The PDK used here is IHP SG13G2 with a modified .lib file: the timing, capacitance and power values were changed, while the .lef, .gds and wire RC files are unchanged. All results below are for the modified .lib, and differ from what the original PDK gives.

`src/rtl/fetch_stage_pkg.sv`:
```
// rtl/fetch_stage_pkg.sv - shared word type and fetch-stage types
//
// cpu_types_pkg : word_t, the datapath word.
// aww_types_pkg : fetch_state_t (2-bit FSM encoding) and ifid_t (IF/ID latch contents).
package cpu_types_pkg;
  typedef logic [31:0] word_t;
endpackage

package aww_types_pkg;
  import cpu_types_pkg::*;

  typedef enum logic [1:0] {
    FETCH         = 2'b00,
    REDIRECT_WAIT = 2'b01,
    HALTED        = 2'b10
  } fetch_state_t;

  typedef struct packed {
    logic  valid;
    word_t instr;
    word_t npc;
  } ifid_t;

  localparam word_t WORD_ALIGN_MASK = 32'hFFFF_FFFC;

  function automatic word_t word_align(input word_t a);
    return a & WORD_ALIGN_MASK;
  endfunction
endpackage

```
`src/rtl/fetch_stage_if.sv`:
```
// rtl/fetch_stage_if.sv - fetch stage bus to hazard unit, branch resolution and icache
//
// Modport fetch : the fetch stage side (control and memory response in, request and IF/ID out).
// Modport ctrl  : the surrounding pipeline / memory side (mirror of fetch).
interface fetch_stage_if;
  import cpu_types_pkg::*;

  logic  pc_WEN;
  logic  ifid_STALL;
  logic  ifid_FLUSH;
  logic  redirect_EN;
  word_t redirect_PC;
  logic  halt_SEEN;
  logic  dpif_ihit;
  word_t imemload;
  logic  imemREN;
  word_t imemaddr;
  logic  ifid_valid;
  word_t ifid_instr;
  word_t ifid_npc;
  logic  fetch_halted;

  modport fetch (
    input  pc_WEN, ifid_STALL, ifid_FLUSH, redirect_EN, redirect_PC,
    input  halt_SEEN, dpif_ihit, imemload,
    output imemREN, imemaddr, ifid_valid, ifid_instr, ifid_npc, fetch_halted
  );

  modport ctrl (
    output pc_WEN, ifid_STALL, ifid_FLUSH, redirect_EN, redirect_PC,
    output halt_SEEN, dpif_ihit, imemload,
    input  imemREN, imemaddr, ifid_valid, ifid_instr, ifid_npc, fetch_halted
  );
endinterface

```
`src/rtl/ifid_reg.sv`:
```
// rtl/ifid_reg.sv - pipeline latch with flush > stall > load > bubble priority
//
// Ports:
//   i_clk, i_rst : clock, asynchronous active-high reset (clears to bubble)
//   i_flush      : load a bubble
//   i_stall      : hold current contents
//   i_load       : capture i_d
//   i_d / o_q    : latch input / registered contents
// With none of flush/stall/load asserted the latch takes a bubble.
module ifid_reg
  import aww_types_pkg::*;
(
  input  logic  i_clk,
  input  logic  i_rst,
  input  logic  i_flush,
  input  logic  i_stall,
  input  logic  i_load,
  input  ifid_t i_d,
  output ifid_t o_q
);
  localparam ifid_t BUBBLE = '0;

  ifid_t r_q;

  always_ff @(posedge i_clk or posedge i_rst) begin
    if (i_rst) begin
      r_q <= BUBBLE;
    end else if (i_flush) begin
      r_q <= BUBBLE;
    end else if (i_stall) begin
      r_q <= r_q;
    end else if (i_load) begin
      r_q <= i_d;
    end else begin
      r_q <= BUBBLE;
    end
  end

  assign o_q = r_q;
endmodule

```
`src/rtl/fetch_stage.sv`:
```
// rtl/fetch_stage.sv - instruction fetch: PC, icache request, redirect and halt handling
//
// Ports:
//   CLK, RST : clock, asynchronous active-high reset
//   bus      : fetch_stage_if.fetch
//     in : pc_WEN, ifid_STALL, ifid_FLUSH, redirect_EN, redirect_PC, halt_SEEN,
//          dpif_ihit, imemload
//     out: imemREN, imemaddr (word aligned), ifid_valid/instr/npc, fetch_halted
// Parameter PC_INIT: PC after reset.
module fetch_stage
  import cpu_types_pkg::*;
  import aww_types_pkg::*;
#(
  parameter word_t PC_INIT = 32'h0000_0000
) (
  input  logic      CLK,
  input  logic      RST,
  fetch_stage_if.fetch bus
);
  fetch_state_t r_state;
  fetch_state_t w_state_nxt;
  word_t        r_pc;
  word_t        r_redir_q;

  logic  w_adv;
  word_t w_pc_plus4;
  word_t w_redir_tgt;
  logic  w_ifid_load;
  ifid_t w_ifid_d;
  ifid_t w_ifid_q;

  assign w_adv       = bus.dpif_ihit & bus.pc_WEN;
  assign w_pc_plus4  = r_pc + 32'd4;  // wraps modulo 2^32
  assign w_redir_tgt = word_align(bus.redirect_PC);

  // ---------------- FSM: state register ----------------
  always_ff @(posedge CLK or posedge RST) begin
    if (RST) r_state <= FETCH;
    else     r_state <= w_state_nxt;
  end

  // ---------------- FSM: next state ----------------
  always_comb begin
    w_state_nxt = r_state;
    if (bus.halt_SEEN || r_state == HALTED) begin
      w_state_nxt = HALTED;  // sticky; only RST leaves
    end else begin
      case (r_state)
        FETCH:         if (bus.redirect_EN && !w_adv) w_state_nxt = REDIRECT_WAIT;
        REDIRECT_WAIT: if (w_adv)                     w_state_nxt = FETCH;
        default:       w_state_nxt = HALTED;
      endcase
    end
  end

  // ---------------- FSM: outputs ----------------
  // Request depends on state and RST only, so no input reaches it combinationally.
  always_comb begin
    bus.imemREN      = 1'b0;
    bus.fetch_halted = 1'b0;
    case (r_state)
      FETCH, REDIRECT_WAIT: bus.imemREN      = !RST;
      HALTED:               bus.fetch_halted = 1'b1;
      default:              bus.imemREN      = 1'b0;
    endcase
  end

  assign bus.imemaddr = word_align(r_pc);

  // ---------------- PC and pending redirect ----------------
  // In REDIRECT_WAIT the outstanding read at the old PC must complete before
  // the target is taken; a redirect arriving on the completing cycle itself
  // is younger than redir_q and wins.
  always_ff @(posedge CLK or posedge RST) begin
    if (RST) begin
      r_pc      <= word_align(PC_INIT);
      r_redir_q <= '0;
    end else if (!bus.halt_SEEN && r_state != HALTED) begin
      case (r_state)
        FETCH: begin
          if (bus.redirect_EN && w_adv)  r_pc      <= w_redir_tgt;
          else if (bus.redirect_EN)      r_redir_q <= w_redir_tgt;
          else if (w_adv)                r_pc      <= w_pc_plus4;
        end
        REDIRECT_WAIT: begin
          if (w_adv)                r_pc      <= bus.redirect_EN ? w_redir_tgt : r_redir_q;
          else if (bus.redirect_EN) r_redir_q <= w_redir_tgt;
        end
        default: r_pc <= r_pc;
      endcase
    end
  end

  // ---------------- IF/ID latch ----------------
  // Only a correct-path hit in FETCH loads; wrong-path and halt cycles bubble.
  assign w_ifid_load    = (r_state == FETCH) & w_adv & !bus.redirect_EN & !bus.halt_SEEN;
  assign w_ifid_d.valid = 1'b1;
  assign w_ifid_d.instr = bus.imemload;
  assign w_ifid_d.npc   = w_pc_plus4;

  ifid_reg u_ifid_reg (
    .i_clk   (CLK),
    .i_rst   (RST),
    .i_flush (bus.ifid_FLUSH),
    .i_stall (bus.ifid_STALL),
    .i_load  (w_ifid_load),
    .i_d     (w_ifid_d),
    .o_q     (w_ifid_q)
  );

  assign bus.ifid_valid = w_ifid_q.valid;
  assign bus.ifid_instr = w_ifid_q.instr;
  assign bus.ifid_npc   = w_ifid_q.npc;
endmodule
```
`src/flat_wrapper.sv`:
```
// flat-port wrapper written by rule: the top's interface ports become plain ports
module fetch_stage_flat import cpu_types_pkg::*; import aww_types_pkg::*;
#(
  parameter word_t PC_INIT = 32'h0000_0000
)
  (CLK, RST, bus_pc_WEN, bus_ifid_STALL, bus_ifid_FLUSH, bus_redirect_EN, bus_redirect_PC, bus_halt_SEEN, bus_dpif_ihit, bus_imemload, bus_imemREN, bus_imemaddr, bus_ifid_valid, bus_ifid_instr, bus_ifid_npc, bus_fetch_halted);
  fetch_stage_if bus_i ();
  input  logic CLK;
  input  logic RST;
  input wire logic [$bits(bus_i.pc_WEN)-1:0] bus_pc_WEN;
  input wire logic [$bits(bus_i.ifid_STALL)-1:0] bus_ifid_STALL;
  input wire logic [$bits(bus_i.ifid_FLUSH)-1:0] bus_ifid_FLUSH;
  input wire logic [$bits(bus_i.redirect_EN)-1:0] bus_redirect_EN;
  input wire logic [$bits(bus_i.redirect_PC)-1:0] bus_redirect_PC;
  input wire logic [$bits(bus_i.halt_SEEN)-1:0] bus_halt_SEEN;
  input wire logic [$bits(bus_i.dpif_ihit)-1:0] bus_dpif_ihit;
  input wire logic [$bits(bus_i.imemload)-1:0] bus_imemload;
  output wire logic [$bits(bus_i.imemREN)-1:0] bus_imemREN;
  output wire logic [$bits(bus_i.imemaddr)-1:0] bus_imemaddr;
  output wire logic [$bits(bus_i.ifid_valid)-1:0] bus_ifid_valid;
  output wire logic [$bits(bus_i.ifid_instr)-1:0] bus_ifid_instr;
  output wire logic [$bits(bus_i.ifid_npc)-1:0] bus_ifid_npc;
  output wire logic [$bits(bus_i.fetch_halted)-1:0] bus_fetch_halted;
  assign bus_i.pc_WEN = bus_pc_WEN;
  assign bus_i.ifid_STALL = bus_ifid_STALL;
  assign bus_i.ifid_FLUSH = bus_ifid_FLUSH;
  assign bus_i.redirect_EN = bus_redirect_EN;
  assign bus_i.redirect_PC = bus_redirect_PC;
  assign bus_i.halt_SEEN = bus_halt_SEEN;
  assign bus_i.dpif_ihit = bus_dpif_ihit;
  assign bus_i.imemload = bus_imemload;
  assign bus_imemREN = bus_i.imemREN;
  assign bus_imemaddr = bus_i.imemaddr;
  assign bus_ifid_valid = bus_i.ifid_valid;
  assign bus_ifid_instr = bus_i.ifid_instr;
  assign bus_ifid_npc = bus_i.ifid_npc;
  assign bus_fetch_halted = bus_i.fetch_halted;
  fetch_stage #(.PC_INIT(PC_INIT)) u_core (.CLK(CLK), .RST(RST), .bus(bus_i));
endmodule
```
`config.mk`:
```
export PLATFORM = ihp-sg13g2
export DESIGN_NAME = fetch_stage_flat
export DESIGN_NICKNAME = d
export VERILOG_FILES = /design/src/rtl/fetch_stage_pkg.sv /design/src/rtl/fetch_stage_if.sv /design/src/rtl/ifid_reg.sv /design/src/rtl/fetch_stage.sv /design/src/flat_wrapper.sv
export SDC_FILE = /design/constraint.sdc
export NUM_CORES = 1
export LEC_CHECK = 0
export ABC_AREA = 1
export BUFFER_PORTS_ARGS = -buffer_cell sg13g2_buf_2
export CAP_MARGIN = 20
export CORE_UTILIZATION = 52
export DETAILED_ROUTE_END_ITERATION = 8
export LIB_FILES = /design/modified/sg13g2_stdcell_typ_1p20V_25C.lib
export PLACE_DENSITY = 0.79
export REMOVE_ABC_BUFFERS = 1
export SETUP_SLACK_MARGIN = 0.2
export SLEW_MARGIN = 10
export SYNTH_ARGS = -nofsm -noshare
export SYNTH_HDL_FRONTEND = slang
export SYNTH_SLANG_ARGS = --single-unit
```
`constraint.sdc`:
```
create_clock -name CLK -period 7.62 [get_ports CLK]
set_input_delay 1.524 -clock CLK [delete_from_list [all_inputs] [get_ports CLK]]
set_output_delay 1.524 -clock CLK [all_outputs]
set_load 0.01 [all_outputs]
```
`ihp-sg13g2_excerpts/config.mk`:
```
# Some lines of ihp-sg13g2/config.mk
# The design's config.mk overrides what is set with ?=.
export DONT_USE_CELLS += \
sg13g2_lgcp_1 \
sg13g2_sighold \
sg13g2_slgcp_1 \
sg13g2_dfrbp_2
export IO_PLACER_V ?= Metal2
export IO_PLACER_H ?= Metal3
export MIN_ROUTING_LAYER    ?= Metal2
export MAX_ROUTING_LAYER    ?= Metal5
```
`ihp-sg13g2_excerpts/tech.lef`:
```
# Some lines of ihp-sg13g2/lef/sg13g2_tech.lef
LAYER Metal2
  TYPE ROUTING ;
  DIRECTION VERTICAL ;
  PITCH 0.48 ;
  WIDTH 0.20 ;
END Metal2
LAYER Metal3
  TYPE ROUTING ;
  DIRECTION HORIZONTAL ;
  PITCH 0.42 ;
  WIDTH 0.20 ;
END Metal3
LAYER Metal4
  TYPE ROUTING ;
  DIRECTION VERTICAL ;
  PITCH 0.48 ;
  WIDTH 0.20 ;
END Metal4
LAYER Metal5
  TYPE ROUTING ;
  DIRECTION HORIZONTAL ;
  PITCH 0.42 ;
  WIDTH 0.20 ;
END Metal5
# Some lines of ihp-sg13g2/lef/sg13g2_stdcell.lef
SITE CoreSite
  CLASS CORE ;
  SIZE 0.48 BY 3.78 ;
END CoreSite
```
`ihp-sg13g2_excerpts/setRC.tcl`:
```
# Some lines of ihp-sg13g2/setRC.tcl
# kohm/um and pF/um, for estimates until the routed wires are extracted.
set_layer_rc -layer Metal2 -resistance 2.53519E-03 -capacitance 1.69121E-04
set_layer_rc -layer Metal3 -resistance 1.54329E-03 -capacitance 1.82832E-04
set_layer_rc -layer Metal4 -resistance 6.31424E-04 -capacitance 1.66454E-04
set_layer_rc -layer Metal5 -resistance 6.84051E-04 -capacitance 8.57431E-05
set_wire_rc -signal -resistance 2.07259E-03 -capacitance 1.73072E-04
set_wire_rc -clock -resistance 2.48603E-03 -capacitance 1.44812E-04
```
`ihp-sg13g2_excerpts/modified/cells.lib`:
```
/* modified .lib: these are not the original PDK's values */
/* Excerpt of the modified library that the flow read. Cells: for some kinds of gate, the type with
   the most instances after synthesis (run 1). It also covers part of the worst setup path after
   layout (run 1). Some of that path's arcs have their delay table, with only the index points near
   the path's slews and loads. The other tables are samples, cut to their first index points.
   Everything else is left out. */
/* /design/modified/sg13g2_stdcell_typ_1p20V_25C.lib (modified) */
library (sg13g2_stdcell_typ_1p20V_25C) {
  delay_model : table_lookup;
  capacitive_load_unit (1,pf);
  leakage_power_unit : "1pW";
  time_unit : "1ns";
  voltage_unit : "1V";
  input_threshold_pct_fall : 50;
  input_threshold_pct_rise : 50;
  nom_voltage : 1.2;
  output_threshold_pct_fall : 50;
  output_threshold_pct_rise : 50;
  slew_lower_threshold_pct_fall : 20;
  slew_lower_threshold_pct_rise : 20;
  slew_upper_threshold_pct_fall : 80;
  slew_upper_threshold_pct_rise : 80;
  power_lut_template (POWER_7x7ds1) {
    variable_1 : input_transition_time;
    variable_2 : total_output_net_capacitance;
  }
  lu_table_template (TIMING_DELAY_7x7ds1) {
    variable_1 : input_net_transition;
    variable_2 : total_output_net_capacitance;
  }
  power_lut_template (passive_POWER_7x1ds1) {
    variable_1 : input_transition_time;
  }
  cell (sg13g2_a21oi_1) {
    area : 9.072;
    cell_leakage_power : 77.8444;
    pin (Y) {
      direction : "output";
      function : "!((A1*A2)+B1)";
      max_capacitance : 0.3;
      timing () {
        related_pin : "A1";
        timing_sense : negative_unate;
        timing_type : combinational;
        cell_rise (TIMING_DELAY_7x7ds1) {
          index_1 ("0.0186, 0.0966, 0.174");
          index_2 ("0.001, 0.0234, 0.039");
          values ( \
            "0.0600451, 0.22874, 0.343982", \
            "0.0929892, 0.270287, 0.386072", \
            "0.111023, 0.305219, 0.422477" \
          );
        }
      }
    }
    pin (A1) {
      direction : "input";
      capacitance : 0.00400851;
      rise_capacitance : 0.00397127;
      fall_capacitance : 0.00404575;
    }
    pin (A2) {
      direction : "input";
      capacitance : 0.00405582;
      rise_capacitance : 0.00411744;
      fall_capacitance : 0.0039942;
    }
    pin (B1) {
      direction : "input";
      capacitance : 0.00382813;
      rise_capacitance : 0.0039219;
      fall_capacitance : 0.00373436;
    }
  }
  cell (sg13g2_buf_1) {
    area : 7.2576;
    cell_leakage_power : 62.8807;
    pin (X) {
      direction : "output";
      function : "A";
      max_capacitance : 0.3;
      timing () {
        related_pin : "A";
        timing_sense : positive_unate;
        timing_type : combinational;
        cell_rise (TIMING_DELAY_7x7ds1) {
          index_1 ("0.0186, 0.0966, 0.174");
          index_2 ("0.001, 0.0234");
          values ( \
            "0.0745514, 0.172973", \
            "0.124461, 0.223842", \
            "0.155682, 0.256168" \
          );
        }
      }
    }
    pin (A) {
      direction : "input";
      capacitance : 0.00262553;
      rise_capacitance : 0.00265957;
      fall_capacitance : 0.0025915;
    }
  }
  cell (sg13g2_dfrbpq_1) {
    area : 48.9888;
    cell_leakage_power : 306.31;
    pin (Q) {
      direction : "output";
      function : "IQ";
      max_capacitance : 0.3;
      timing () {
        related_pin : "CLK";
        timing_sense : non_unate;
        timing_type : rising_edge;
        cell_rise (TIMING_DELAY_7x7ds1) {
          index_1 ("0.0186, 0.0966");
          index_2 ("0.0234, 0.039, 0.0648");
          values ( \
            "0.250358, 0.299305, 0.380518", \
            "0.293463, 0.342541, 0.42335" \
          );
        }
      }
    }
    pin (CLK) {
      direction : "input";
      capacitance : 0.00382216;
      rise_capacitance : 0.0040977;
      fall_capacitance : 0.00350069;
      internal_power () {
        rise_power (passive_POWER_7x1ds1) {
          index_1 ("0.0186, 0.0966");
          values ( \
            "0.00972118, 0.00938124" \
          );
        }
      }
    }
    pin (D) {
      direction : "input";
      capacitance : 0.00195908;
      rise_capacitance : 0.00194515;
      fall_capacitance : 0.00197301;
    }
    pin (RESET_B) {
      direction : "input";
      capacitance : 0.00701959;
      rise_capacitance : 0.00703329;
      fall_capacitance : 0.00700816;
    }
    ff (IQ,IQN) {
      clear : "RESET_B'";
      clocked_on : "CLK";
      next_state : "D";
    }
  }
  cell (sg13g2_inv_1) {
    area : 5.4432;
    cell_leakage_power : 34.6518;
    pin (Y) {
      direction : "output";
      function : "!(A)";
      max_capacitance : 0.3;
      timing () {
        related_pin : "A";
        timing_sense : negative_unate;
        timing_type : combinational;
        cell_rise (TIMING_DELAY_7x7ds1) {
          index_1 ("0.0186, 0.0966");
          index_2 ("0.001, 0.0234, 0.039");
          values ( \
            "0.0183026, 0.0755582, 0.114042", \
            "0.0354517, 0.113367, 0.153384" \
          );
        }
      }
    }
    pin (A) {
      direction : "input";
      capacitance : 0.00283878;
      rise_capacitance : 0.00289001;
      fall_capacitance : 0.00278755;
    }
  }
  cell (sg13g2_nand2_1) {
    area : 7.2576;
    cell_leakage_power : 51.9972;
    pin (Y) {
      direction : "output";
      function : "!(A*B)";
      max_capacitance : 0.3;
      internal_power () {
        related_pin : "B";
        rise_power (POWER_7x7ds1) {
          index_1 ("0.0186, 0.0966, 0.174");
          index_2 ("0.001, 0.0234");
          values ( \
            "0.00120843, 0.00129983", \
            "0.00111393, 0.0012155", \
            "0.001186, 0.0011773" \
          );
        }
      }
    }
    pin (A) {
      direction : "input";
      capacitance : 0.00366513;
      rise_capacitance : 0.0037181;
      fall_capacitance : 0.00361216;
    }
    pin (B) {
      direction : "input";
      capacitance : 0.00378221;
      rise_capacitance : 0.00393196;
      fall_capacitance : 0.00363245;
    }
  }
  cell (sg13g2_nand2_2) {
    area : 10.8864;
    pin (Y) {
      direction : "output";
      function : "!(A*B)";
      max_capacitance : 0.6;
      timing () {
        related_pin : "A";
        timing_sense : negative_unate;
        timing_type : combinational;
        cell_fall (TIMING_DELAY_7x7ds1) {
          index_1 ("0.0966, 0.174, 0.3294");
          index_2 ("0.001, 0.0468");
          values ( \
            "0.0501241, 0.174982", \
            "0.0622732, 0.212018", \
            "0.0786256, 0.27029" \
          );
        }
      }
    }
    pin (A) {
      direction : "input";
      capacitance : 0.00710136;
      rise_capacitance : 0.00721896;
      fall_capacitance : 0.00698377;
    }
    pin (B) {
      direction : "input";
      capacitance : 0.00725568;
      rise_capacitance : 0.00755943;
      fall_capacitance : 0.00695192;
    }
  }
  cell (sg13g2_nand4_1) {
    area : 10.8864;
    pin (Y) {
      direction : "output";
      function : "!(A*B*C*D)";
      max_capacitance : 0.3;
      timing () {
        related_pin : "A";
        timing_sense : negative_unate;
        timing_type : combinational;
        cell_fall (TIMING_DELAY_7x7ds1) {
          index_1 ("0.0966, 0.174, 0.3294");
          index_2 ("0.001, 0.0234, 0.039");
          values ( \
            "0.0857823, 0.277586, 0.404239", \
            "0.104754, 0.311827, 0.439277", \
            "0.131907, 0.373709, 0.5075" \
          );
        }
      }
    }
    pin (A) {
      direction : "input";
      capacitance : 0.00364621;
      rise_capacitance : 0.00368614;
      fall_capacitance : 0.00360627;
    }
    pin (B) {
      direction : "input";
      capacitance : 0.00382313;
      rise_capacitance : 0.00394586;
      fall_capacitance : 0.00370039;
    }
    pin (C) {
      direction : "input";
      capacitance : 0.00384692;
      rise_capacitance : 0.00398579;
      fall_capacitance : 0.00370804;
    }
    pin (D) {
      direction : "input";
      capacitance : 0.00380916;
      rise_capacitance : 0.00396401;
      fall_capacitance : 0.00365432;
    }
  }
  cell (sg13g2_nor2_1) {
    area : 7.2576;
    cell_leakage_power : 83.7527;
    pin (Y) {
      direction : "output";
      function : "!(A+B)";
      max_capacitance : 0.3;
    }
    pin (A) {
      direction : "input";
      capacitance : 0.00285824;
      rise_capacitance : 0.00283145;
      fall_capacitance : 0.00288503;
    }
    pin (B) {
      direction : "input";
      capacitance : 0.00274392;
      rise_capacitance : 0.0028132;
      fall_capacitance : 0.00267462;
    }
  }
  cell (sg13g2_nor2_2) {
    area : 10.8864;
    pin (Y) {
      direction : "output";
      function : "!(A+B)";
      max_capacitance : 0.3;
      timing () {
        related_pin : "B";
        timing_sense : negative_unate;
        timing_type : combinational;
        cell_fall (TIMING_DELAY_7x7ds1) {
          index_1 ("0.0186, 0.0966, 0.174");
          index_2 ("0.001, 0.0234");
          values ( \
            "0.0211401, 0.0509431", \
            "0.0413376, 0.0931433", \
            "0.0519825, 0.120764" \
          );
        }
      }
    }
    pin (A) {
      direction : "input";
      capacitance : 0.00545512;
      rise_capacitance : 0.00541214;
      fall_capacitance : 0.0054981;
    }
    pin (B) {
      direction : "input";
      capacitance : 0.00526806;
      rise_capacitance : 0.00540605;
      fall_capacitance : 0.00513006;
    }
  }
  cell (sg13g2_nor2b_2) {
    area : 12.7008;
    pin (Y) {
      direction : "output";
      function : "!(A+!B_N)";
      max_capacitance : 0.6;
      timing () {
        related_pin : "A";
        timing_sense : negative_unate;
        timing_type : combinational;
        cell_fall (TIMING_DELAY_7x7ds1) {
          index_1 ("0.0186, 0.0966");
          index_2 ("0.001, 0.0468");
          values ( \
            "0.0214559, 0.0815467", \
            "0.0420462, 0.130981" \
          );
        }
      }
    }
    pin (A) {
      direction : "input";
      capacitance : 0.00533135;
      rise_capacitance : 0.0054783;
      fall_capacitance : 0.00518441;
    }
    pin (B_N) {
      direction : "input";
      capacitance : 0.00251964;
      rise_capacitance : 0.00256152;
      fall_capacitance : 0.00247776;
    }
  }
  cell (sg13g2_nor3_2) {
    area : 16.3296;
    pin (Y) {
      direction : "output";
      function : "!(A+B+C)";
      max_capacitance : 0.6;
      timing () {
        related_pin : "C";
        timing_sense : negative_unate;
        timing_type : combinational;
        cell_rise (TIMING_DELAY_7x7ds1) {
          index_1 ("0.0186, 0.0966, 0.174, 0.3294");
          index_2 ("0.001, 0.0468");
          values ( \
            "0.0495388, 0.271273", \
            "0.0743943, 0.302638", \
            "0.0896565, 0.335389", \
            "0.110625, 0.398905" \
          );
        }
      }
    }
    pin (A) {
      direction : "input";
      capacitance : 0.00541411;
      rise_capacitance : 0.00535228;
      fall_capacitance : 0.00547594;
    }
    pin (B) {
      direction : "input";
      capacitance : 0.00540669;
      rise_capacitance : 0.00540514;
      fall_capacitance : 0.00540823;
    }
    pin (C) {
      direction : "input";
      capacitance : 0.00523754;
      rise_capacitance : 0.00539856;
      fall_capacitance : 0.00507651;
    }
  }
  cell (sg13g2_o21ai_1) {
    area : 9.072;
    cell_leakage_power : 86.1152;
    pin (Y) {
      direction : "output";
      function : "!((A1+A2)*B1)";
      max_capacitance : 0.3;
      timing () {
        related_pin : "A1";
        timing_sense : negative_unate;
        timing_type : combinational;
        cell_rise (TIMING_DELAY_7x7ds1) {
          index_1 ("0.0186, 0.0966");
          index_2 ("0.001, 0.0234");
          values ( \
            "0.0795414, 0.266116", \
            "0.113464, 0.304678" \
          );
        }
      }
      internal_power () {
        related_pin : "B1";
        rise_power (POWER_7x7ds1) {
          index_1 ("0.0186, 0.0966, 0.174");
          index_2 ("0.001, 0.0234");
          values ( \
            "0.00131187, 0.00170969", \
            "0.00119306, 0.00152686", \
            "0.00130792, 0.0014148" \
          );
        }
      }
    }
    pin (A1) {
      direction : "input";
      capacitance : 0.00377614;
      rise_capacitance : 0.00387988;
      fall_capacitance : 0.00367239;
    }
    pin (A2) {
      direction : "input";
      capacitance : 0.00374147;
      rise_capacitance : 0.00395084;
      fall_capacitance : 0.0035321;
    }
    pin (B1) {
      direction : "input";
      capacitance : 0.00359479;
      rise_capacitance : 0.00369557;
      fall_capacitance : 0.003494;
    }
  }
  cell (sg13g2_tielo) {
    area : 7.2576;
    cell_leakage_power : 45.6999;
    pin (L_LO) {
      direction : "output";
      function : "0";
    }
  }
  cell (sg13g2_xnor2_1) {
    area : 14.5152;
    cell_leakage_power : 122.703;
    pin (Y) {
      direction : "output";
      function : "!(A^B)";
      max_capacitance : 0.3;
      timing () {
        related_pin : "A";
        timing_sense : non_unate;
        timing_type : combinational;
        cell_rise (TIMING_DELAY_7x7ds1) {
          index_1 ("0.0186, 0.0966, 0.174");
          index_2 ("0.001, 0.0234");
          values ( \
            "0.0603797, 0.206921", \
            "0.090951, 0.242627", \
            "0.109942, 0.273467" \
          );
        }
      }
    }
    pin (A) {
      direction : "input";
      capacitance : 0.00635262;
      rise_capacitance : 0.00639013;
      fall_capacitance : 0.00631512;
    }
    pin (B) {
      direction : "input";
      capacitance : 0.00574979;
      rise_capacitance : 0.00577386;
      fall_capacitance : 0.00572572;
    }
  }
}
```
# results with the modified .lib
# Word level (Yosys, flattened, before mapping)
# Index checks and enable logic that the tools add are counted.
[totals]
ff_bits = 131
elab_cells = 54
out_inout_bits = 99
[op_classes]
n_eq_ne = 11
reduce_logical = 14
bitwise_logic = 4
mux = 18
n_addsub = 1
[op_table]
columns = ["operator", "count"]
rows = [
  ["2-to-1 mux 32 bit", 7],
  ["2-to-1 mux 65 bit", 3],
  ["case mux 32 bit (2 select lines)", 2],
  ["adder 32 x 3 -> 32 bit (second input constant)", 1],
  ["inequality test 3 x 1 -> 1 bit (second input constant)", 3],
  ["2-to-1 mux 2 bit", 3],
  ["inequality test 2 bit (second input constant)", 3],
  ["AND reduction 5 bit", 1],
  ["bitwise AND 1 bit", 4],
  ["logical NOT 1 bit", 4],
  ["inequality test 2 x 1 -> 1 bit (second input constant)", 2],
  ["case mux 2 bit (2 select lines)", 1],
  ["AND reduction 4 bit", 1],
  ["logical AND 1 bit", 3],
  ["inequality test 3 x 2 -> 1 bit (second input constant)", 1],
  ["== test 2 x 1 -> 1 bit (second input constant)", 1],
  ["== test 2 bit (second input constant)", 1],
  ["logical NOT 2 bit", 1],
  ["2-to-1 mux 1 bit", 2],
  ["AND reduction 2 bit", 1],
  ["nonzero test 2 bit", 1],
  ["OR reduction 2 bit", 1],
  ["logical OR 1 bit", 1],
]

# Logic depth before layout (Yosys ltp)
# Gate-level depths: netlist (run 1).
[logic_depth]
word_depth = 7
depth_mapped = 17
ltp_nobuf = 17

# By module
# Synthesis (run 1) repeated with hierarchy kept, for this count alone.
[unflattened]
hier_cells = 995
hier_area_um2 = 13259.2
[modules_own_cells]
columns = ["mod", "area_per_inst_um2", "n_inst", "cells_per_inst"]
rows = [
  ["fetch_stage", 7464.0, 1, 579],
  ["ifid_reg", 5795.2, 1, 416],
]

# Worst setup path after synthesis (run 1)
# No wires, ideal clock.
[synth_path]
kind = "input-to-output"
from = "input RST"
to = "output bus_imemREN"
required_ns = 6.096
t_arrival_ns = 1.612
stages = 1
n_path_buf = 0
slack_ns = 4.484
cell_sequence = "nor2_1"
[synth_between]
elab_chain_cells = 2
[synth_lines]
columns = ["element", "line_no", "text"]
rows = [
  ["from (decl)", "flat_wrapper.sv:9", "input logic RST;"],
  ["logical NOT 1 bit (no source line)", "-", ""],
  ["2-to-1 mux 1 bit", "fetch_stage.sv:61", "case (r_state)"],
  ["to (decl)", "flat_wrapper.sv:18", "output wire logic [$bits(bus_i.imemREN)-1:0] bus_imemREN;"],
]
# No other way between the ends.

# Worst setup path in the final report (run 1)
[layout_path]
from = "register u_core.r_pc[2]"
to = "register u_core.r_pc[31]"
[layout_between]
elab_chain_cells = 5
[layout_lines]
columns = ["element", "line_no", "text"]
rows = [
  ["from (decl)", "fetch_stage.sv:22", "word_t r_pc;"],
  ["from (signal assigned)", "fetch_stage.sv:76", "r_pc <= word_align(PC_INIT);"],
  ["from (signal assigned)", "fetch_stage.sv:81", "if (bus.redirect_EN && w_adv) r_pc <= w_redir_tgt;"],
  ["from (signal assigned)", "fetch_stage.sv:83", "else if (w_adv) r_pc <= w_pc_plus4;"],
  ["adder 32 x 3 -> 32 bit", "fetch_stage.sv:33", "assign w_pc_plus4 = r_pc + 32'd4;"],
  ["2-to-1 mux 32 bit", "fetch_stage.sv:83", ""],
  ["2-to-1 mux 32 bit", "fetch_stage.sv:82", "else if (bus.redirect_EN) r_redir_q <= w_redir_tgt;"],
  ["2-to-1 mux 32 bit", "fetch_stage.sv:81", ""],
  ["case mux 32 bit (2 select lines)", "fetch_stage.sv:79", "case (r_state)"],
]
# No other way between the ends. The select of a mux whose other input is x is not followed.
# A chain may end at the register's enable or synchronous reset.

# Use of the excerpt's cells after synthesis (run 1)
[synth_cell_usage]
columns = ["lib_cell", "count", "area_um2"]
rows = [
  ["o21ai_1", 158, 1433.4],
  ["nand2_1", 144, 1045.1],
  ["dfrbpq_1", 131, 6417.5],
  ["inv_1", 118, 642.3],
  ["buf_1", 77, 558.8],
  ["a21oi_1", 54, 489.9],
  ["nor2_1", 36, 261.3],
  ["xnor2_1", 15, 217.7],
  ["nor3_2", 7, 114.3],
  ["nor2_2", 6, 65.3],
  ["nand4_1", 5, 54.4],
  ["nor2b_2", 3, 38.1],
  ["nand2_2", 1, 10.9],
  ["tielo", 1, 7.3],
  ["types not in the excerpt (10)", 65, 653.1],
  ["all cells", 821, 12009.4],
]

# Slew, load and delay along the final worst setup path (run 1)
# Loads are pin plus wire capacitance. Wire resistance can move a delay away from a plain table lookup.
[layout_path_start]
kind = "reg-to-reg"
launch_clock_arrival_ns = 0.6283
[layout_arcs]
columns = ["lib_cell", "pins", "edge_in_out", "wire_delay_in_ns", "input_slew_ns", "load_cap_pF", "arc_delay_ns"]
rows = [
  ["dfrbpq_1", "CLK to Q", "rise to rise", 0.0000, 0.0416, 0.0378, 0.3081],
  ["nand2_2", "A to Y", "rise to fall", 0.0002, 0.1786, 0.0200, 0.1252],
  ["nor3_2", "C to Y", "fall to rise", 0.0004, 0.0973, 0.0198, 0.1683],
  ["nand4_1", "A to Y", "rise to fall", 0.0003, 0.1716, 0.0226, 0.3032],
  ["nor3_2", "C to Y", "fall to rise", 0.0004, 0.2921, 0.0155, 0.1938],
  ["nand4_1", "A to Y", "rise to fall", 0.0002, 0.1730, 0.0249, 0.3238],
  ["nor3_2", "C to Y", "fall to rise", 0.0003, 0.3114, 0.0179, 0.2126],
  ["nand4_1", "A to Y", "rise to fall", 0.0003, 0.1904, 0.0210, 0.2956],
  ["nor3_2", "C to Y", "fall to rise", 0.0005, 0.2805, 0.0214, 0.2262],
  ["nand4_1", "A to Y", "rise to fall", 0.0005, 0.2080, 0.0251, 0.3392],
  ["nor3_2", "C to Y", "fall to rise", 0.0004, 0.3190, 0.0235, 0.2494],
  ["nand4_1", "A to Y", "rise to fall", 0.0004, 0.2279, 0.0224, 0.3229],
  ["nor2_2", "B to Y", "fall to rise", 0.0005, 0.3034, 0.0130, 0.1504],
  ["nor2_2", "B to Y", "rise to fall", 0.0001, 0.1240, 0.0094, 0.0669],
  ["nor3_2", "C to Y", "fall to rise", 0.0000, 0.0432, 0.0066, 0.0846],
  ["nor2b_2", "A to Y", "rise to fall", 0.0001, 0.0910, 0.0080, 0.0538],
  ["nor2b_2", "A to Y", "fall to rise", 0.0001, 0.0349, 0.0068, 0.0564],
  ["nor2b_1", "A to Y", "rise to fall", 0.0001, 0.0508, 0.0030, 0.0386],
]
[layout_path_end]
t_arrival_ns = 4.1521
required_ns = 8.1209
slack_ns = 3.9689

# results with the modified .lib
==> impl_metrics.toml, run 1 <==
[outcome]
status = "finished, violations left"
violations = "max-fanout violations"

[timing]
hold_viol = 0
finalMaxSlewViolations = 0
finalCritPeriodShare_pct = 47.9
fin_tns_setup_ns = 0
drv_fanout = 1
worstMarginPinSlew_ns = 0.451
fin_skew_ns = 0.0108
setup_viol_count_final = 0
rsz0062_at_grt = "no"
period_needed_ns = 3.65
max_clock_freq_mhz = 274
relSlewSlack_pct = 82.0

[route]
drc = 0
first_pass_iters = 5
ant_nets = 0
wl_mm = 25.5
wl_per_cell_um = 24.4
drt_first_iter_violations = 294
routed_via_density = 5.74
via_count = 6000

[clock_tree]
cts_buffer_depth = 3
holdBufCountCts = 0
post_cts_resized = 0
cts_tree = "done"
cts-root-buf = "buf_8"
clock_latency_ns = 0.63
h-tree-depth = 5
postCtsSetupBuffers = 0
cts.clk_slew.worst_paths_ns = 0.04
cts_made_buffers = 49
cts_sinks = 131

[power]
peakVddDrop_v = 0.00200
pwr-share-comb_pct = 5.9
clock_power_share_pct = 43.6
switching_share_pct = 22.4
seqPwrFrac_pct = 50.5
switchingPower_mw = 0.374
cellInternalPower_mw = 1.30
p_leak_nw = 411
power-per-cell-area_mw_per_mm2 = 111

[setup_path]
start_kind = "flip-flop"
cp.arrival_ns = 4.15
crit_family = "simple AND/OR/NAND/NOR gates"
r2r_slack_ns = 3.97
cp_cell_sequence = "nand2_2 > nor3_2 > nand4_1 > nor3_2 > nand4_1 > nor3_2 > nand4_1 > nor3_2 > nand4_1 > nor3_2 > nand4_1 > nor2_2 > nor2_2 > nor3_2 > nor2b_2 > nor2b_2 > nor2b_1"
crit_type = "flip-flop to flip-flop"
crit_top_cell = "nor3_2"
critPathSlowestCell = "nand4_1"
cp.required_ns = 8.12
critPathMaxFanout = 6
path_buf_inv = 0
max_stage_delay_ns = 0.34
cp-end-kind = "flip-flop"

[yosys]
yosysWarnings = 1
synthCells = 821
ys_ff_latch = 131
syn_avg_cell_area_um2 = 14.6
synth_largest_area_cell = "dfrbpq_1"
synthTopCellsByArea = "dfrbpq_1, o21ai_1, nand2_1, inv_1, buf_1"
synth-main-ff-cell = "dfrbpq_1"
yosys-top-cells-count = "o21ai_1, nand2_1, dfrbpq_1, inv_1, buf_1"
synth_top_area_share_pct = 53.4
ys_seq_area_share_pct = 53.4
synth_most_common_cell = "o21ai_1"
syn_area_mm2 = 0.0120
yosysUniqueCellTypes = 24

[min_path]
hold_class = "flip-flop to flip-flop"

[final_layout]
diodes = 0
area_growth_pct = 25.8
utilization_pct = 67.6
final_nets = 1117
layout-drive-gt1-share_pct = 22.6
final_cells = 1046

[grt]
grt_pass1_wl_mm = 39.7
antenna_found_initial = 0
grt_max_degree = 17
grt_pass1_vias = 6141
overflow = 0
grt.total_usage_pct = 9.78

[die]
die_x_um = 187
core_mm2 = 0.0224
taps = 0
fp.dieArea_mm2 = 0.0350
die_h_um = 187
io_pins = 171
initial_core_util_pct = 53.7
rows = 39

[placement]
hpwl_mm = 19.7
dp_cells = 994
io_buffers = 166
routabilityCongestion = 0.498

[job]
cap_violations = 0
-- kinds of logic (layout without fill, tap and decap cells) --
group	count (synthesis)	after routing	synth area share, %
AND/OR/NAND/NOR	252	252	17.0
AO/OA/AOI/OAI	225	225	17.4
buffers and inverters	196	420	10.1
flip-flops	131	131	53.4
XOR/XNOR	16	16	1.93
other	1	2	0.0604
-- area by class of cell --
class	count	area (um2)
fillers	1076	7250
flip-flops and latches	131	6420
multi-input cells	493	4370
repair buffers	250	2120
clock buffers	52	1550
inverters	118	642
tie cells	2	14.5
-- cell usage in the layout, fill, tap and decap left out, types with 25 or more instances in the layout --
cell type | netlist | layout
buf_2 | 0 | 167
o21ai_1 | 158 | 158
nand2_1 | 144 | 144
dfrbpq_1 | 131 | 131
inv_1 | 118 | 118
buf_1 | 77 | 83
a21oi_1 | 54 | 54
nor2_1 | 36 | 36
buf_8 | 0 | 33
nor2b_1 | 25 | 25
-- tightest hold or removal path, cell delays in order, from the launching register on --
cell and delay [ns]:
dfrbpq_1 0.19, inv_1 0.04, a21oi_1 0.04
-- power groups by stage --
stage	combinational (mW)	clock, mW	sequential (mW)
2_1_floorplan	0.0589	0	0.859
3_3_place_gp	0.0946	0	0.852
3_5_place_dp	0.0972	0	0.853
4_1_cts	0.0986	0.733	0.844
5_1_grt	0.111	0.770	0.845
6_report	0.0984	0.729	0.844
-- flip-flops by register name, summed over array words and instances, names as in the netlist --
signal / cells
u_core.r_redir_q: 32
u_core.r_state: 2
u_core.r_pc: 32
u_core.u_ifid_reg.o_q: 65
-- metrics by stage --
stage / hold WS [ns] / setup WS (ns) / power (mW) / instance area (um2)
6_report: 0.315 / 3.97 / 1.67 / 15100
5_1_grt: 0.334 / 3.54 / 1.73 / 15100
4_1_cts: 0.316 / 3.98 / 1.68 / 15100
3_5_place_dp: 0.300 / 3.43 / 0.951 / 13600
3_3_place_gp: 0.293 / 3.44 / 0.947 / 13600
2_1_floorplan: 0.283 / 3.06 / 0.918 / 11400
-- metal layers --
| layer | part of all wire (%) | wire, um | vias to the layer above | GRT usage (%) |
|---|---|---|---|---|
| Metal1 | - | - | 3151 | - |
| Metal2 | 52 | 13300 | 2734 | 23.9 |
| Metal3 | 46 | 11600 | 115 | 16.0 |
| Metal4 | 2.2 | 548 | 0 | 0.0257 |
| Metal5 | 0 | 0 | - | 0 |
-- path summary, 6_finish.rpt --
| kind | depth (start not counted) | from | endpoint |
|---|---|---|---|
| hold reg to reg | 2 | u_core.r_redir_q[1] | u_core.r_redir_q[1] |
| min in group asynchronous | 2 | RST | u_core.r_redir_q[23] |
| setup reg to reg | 17 | u_core.r_pc[2] | u_core.r_pc[31] |
| hold / removal | 2 | u_core.r_redir_q[1] | u_core.r_redir_q[1] |
| max in group asynchronous | 6 | RST | u_core.u_ifid_reg.o_q[55] |
| setup / recovery | 17 | u_core.r_pc[2] | u_core.r_pc[31] |
Power figures use the tool's default switching activity.
==> inputs of run 2 (changes only) <==
--- a/config.mk
+++ b/config.mk
@@ -5,7 +5,7 @@
 export SDC_FILE = /design/constraint.sdc
 export NUM_CORES = 1
 export LEC_CHECK = 0
-export ABC_AREA = 1
+export ABC_AREA = 0
 export BUFFER_PORTS_ARGS = -buffer_cell sg13g2_buf_2
 export CAP_MARGIN = 20
 export CORE_UTILIZATION = 52
==> constraint.sdc (replaced) <==
create_clock -name CLK -period 3.4 [get_ports CLK]
set_input_delay 0.68 -clock CLK [delete_from_list [all_inputs] [get_ports CLK]]
set_output_delay 0.68 -clock CLK [all_outputs]
set_load 0.01 [all_outputs]
# results with the modified .lib
==> run 2 against run 1 <==
Compared with the run above:
- via count up 1.3%
- die area about the same
- worst setup slack got worse by 2.8 ns
- fmax up 61%
- non-clock buffer count shrank 2
- critical path depth fell by 10
- first-iteration DRC count is 94% higher
- sequential cell count unchanged
- sequential share of layout area grew 0.35 points
- the run still ends with max-fanout violations unresolved
- largest cell class unchanged
- clock-buffer cell count unchanged
- global-route usage increased by 1.2 points
- power up 120%
==> impl_metrics.toml, run 2 <==
[power]
p_total_mw = 3.68
power-per-cell-area_mw_per_mm2 = 246
seqPwrFrac_pct = 51.1
switching_share_pct = 21.9
p_leak_nw = 422
peakVddDrop_v = 0.00325
cellInternalPower_mw = 2.88
switchingPower_mw = 0.807
clock_power_share_pct = 44.8
pwr-share-comb_pct = 4.1

[route]
wl_per_cell_um = 31.1
routed_via_density = 6.53
drt_first_iter_violations = 571
wl_mm = 29.0
drc = 0
first_pass_iters = 7
ant_nets = 0
via_count = 6076

[timing]
max_clock_freq_mhz = 441
fin_tns_setup_ns = 0
finalCritPeriodShare_pct = 66.7
worstMarginPinSlew_ns = 0.661
finalMaxSlewViolations = 0
hold_viol = 0
fin_skew_ns = 0.0176
setup_viol_count_final = 0
drv_fanout = 1
relSlewSlack_pct = 73.6
period_needed_ns = 2.27
rsz0062_at_grt = "no"

[clock_tree]
cts.clk_slew.worst_paths_ns = 0.04
cts_buffer_depth = 3
cts_tree = "done"
h-tree-depth = 5
cts-root-buf = "buf_8"
holdBufCountCts = 0
postCtsSetupBuffers = 0
cts_made_buffers = 49
post_cts_resized = 0
clock_latency_ns = 0.64
cts_sinks = 131

[setup_path]
cp.arrival_ns = 2.74
crit_type = "flip-flop to flip-flop"
critPathSlowestCell = "buf_1"
critPathLaunch = "u_core.r_state[0]"
cp_cell_sequence = "nor2b_1 > buf_1 > buf_1 > nor2_1 > a22oi_1 > o21ai_1 > o21ai_1"
max_stage_delay_ns = 0.44
cp-end-kind = "flip-flop"
path_buf_inv = 2
critPathMaxFanout = 8
r2r_slack_ns = 1.13
r2r_start = "u_core.r_state[0]"
start_kind = "flip-flop"
crit_family = "buffers and inverters"
cp.required_ns = 3.87

[final_layout]
multi_input_area_mm2 = 0.00456
final_nets = 1002
final_common_cell = "buf_2"
layout-drive-gt1-share_pct = 24.3
largest_reg_flops = 65
area_growth_pct = 24.7
seqCellArea_mm2 = 0.00642
fill_cells = 1020
diodes = 0
final_cell_mix = "buf_2, dfrbpq_1, buf_1"

[die]
taps = 0
initial_core_util_pct = 53.8
io_pins = 171
core_mm2 = 0.0224
die_h_um = 187
die_x_um = 187
rows = 39
fp.dieArea_mm2 = 0.0350

[grt]
gr-max-usage-layer = "Metal2"
antenna_found_initial = 0
grt_max_degree = 17
grt_use_metal2_pct = 27.1
overflow = 0
grt_pass1_vias = 6123
grt.total_usage_pct = 10.9
grt_pass1_wl_mm = 43.7
use_metal4_pct = 0.0385
use_metal3_pct = 17.6

[outcome]
status = "finished, violations left"
violations = "max-fanout violations"

[yosys]
synth_xor_area_share_pct = 3.14
synth_comb_area_leader = "simple AND/OR/NAND/NOR gates"
synth_most_common_cell = "dfrbpq_1"
yosysWarnings = 1
synthCells = 716
synth.mux.area_fraction_pct = 4.23
synth_top_area_share_pct = 53.4
yosys-top-cells-count = "dfrbpq_1, buf_1, o21ai_1, inv_1, a22oi_1"
syn_area_mm2 = 0.0120
synth_compound_area_share_pct = 13.6
synth-main-ff-cell = "dfrbpq_1"
synthTopCellsByArea = "dfrbpq_1, a22oi_1, o21ai_1, mux2_1, buf_1"
yosysUniqueCellTypes = 33
synth_largest_area_cell = "dfrbpq_1"
synth-simple-area-share_pct = 16.9
syn_avg_cell_area_um2 = 16.8
ys_ff_latch = 131
ys_seq_area_share_pct = 53.4

[job]
cap_violations = 0

[placement]
routabilityCongestion = 0.512
io_buffers = 166
hpwl_mm = 22.1

[min_path]
hold_start = "bus_imemload[26]"
hold_class = "primary input to flip-flop"
-- run 2: cell types whose count changed in the layout (fill, tap and decap cells not counted), sizes merged, moves of 30 or more --
cell / before / now
inv: 118 / 59
a22oi: 3 / 58
o21ai: 158 / 61
a21oi: 54 / 24
nand2: 145 / 58
nand3: 2 / 36
-- run 2: final timing paths --
| check | to | cells after the start |
|---|---|---|
| setup / recovery | u_core.r_pc[4] | 7 |
| hold / removal | u_core.u_ifid_reg.o_q[58] | 3 |
| setup reg to reg | u_core.r_pc[4] | 7 |
| hold reg to reg | u_core.r_redir_q[1] | 1 |
| max in group asynchronous | u_core.u_ifid_reg.o_q[42] | 4 |
| min in group asynchronous | u_core.u_ifid_reg.o_q[4] | 2 |
-- run 2: metrics by stage --
step,util [%],hold slack [ns],setup slack (ns),cell area [um2],cells
2_1_floorplan,-,0.302,-0.312,11300,631
3_3_place_gp,60.1,0.314,0.687,13400,879
3_5_place_dp,60.1,0.323,0.625,13400,879
4_1_cts,67.0,0.260,1.19,15000,931
5_1_grt,67.0,0.256,0.980,15000,931
6_report,67.0,0.288,1.13,15000,931
-- run 2: cell type report --
| class | count | area share, % |
|---|---|---|
| tie | 2 | 0.0969 |
| timing repair buffer | 248 | 14.2 |
| clock buffer | 52 | 10.3 |
| multi-input combinational | 439 | 30.4 |
| inverter | 59 | 2.14 |
| sequential | 131 | 42.8 |
-- run 2: power by group through the flow --
stage | sequential (mW) | combinational, mW | clock (mW)
5_1_grt | 1.89 | 0.165 | 1.73
4_1_cts | 1.88 | 0.150 | 1.65
3_3_place_gp | 1.91 | 0.141 | 0
6_report | 1.88 | 0.150 | 1.65
3_5_place_dp | 1.91 | 0.147 | 0
2_1_floorplan | 1.92 | 0.0762 | 0
-- run 2: worst reg2reg max path, delay by kind of cell, from the launching register on --
kind | cells | stage delay [ns]
buf+inv | 2 | 0.87
simple gates | 2 | 0.55
compound gates | 3 | 0.44
flops | 1 | 0.25
-- run 2: cells by family after synthesis --
logic type / after synthesis
muxes: 28
buffers and inverters: 145
and+or+nand+nor: 225
xor gates and xnor gates: 26
other: 1
AOI/OAI and AO/OA: 160
DFF: 131
-- run 2: per-layer routing --
layer | wire, um | up-vias
Metal1 | - | 3000
Metal2 | 14400 | 2842
Metal3 | 13400 | 222
Metal4 | 1100 | 12
Metal5 | 65 | -
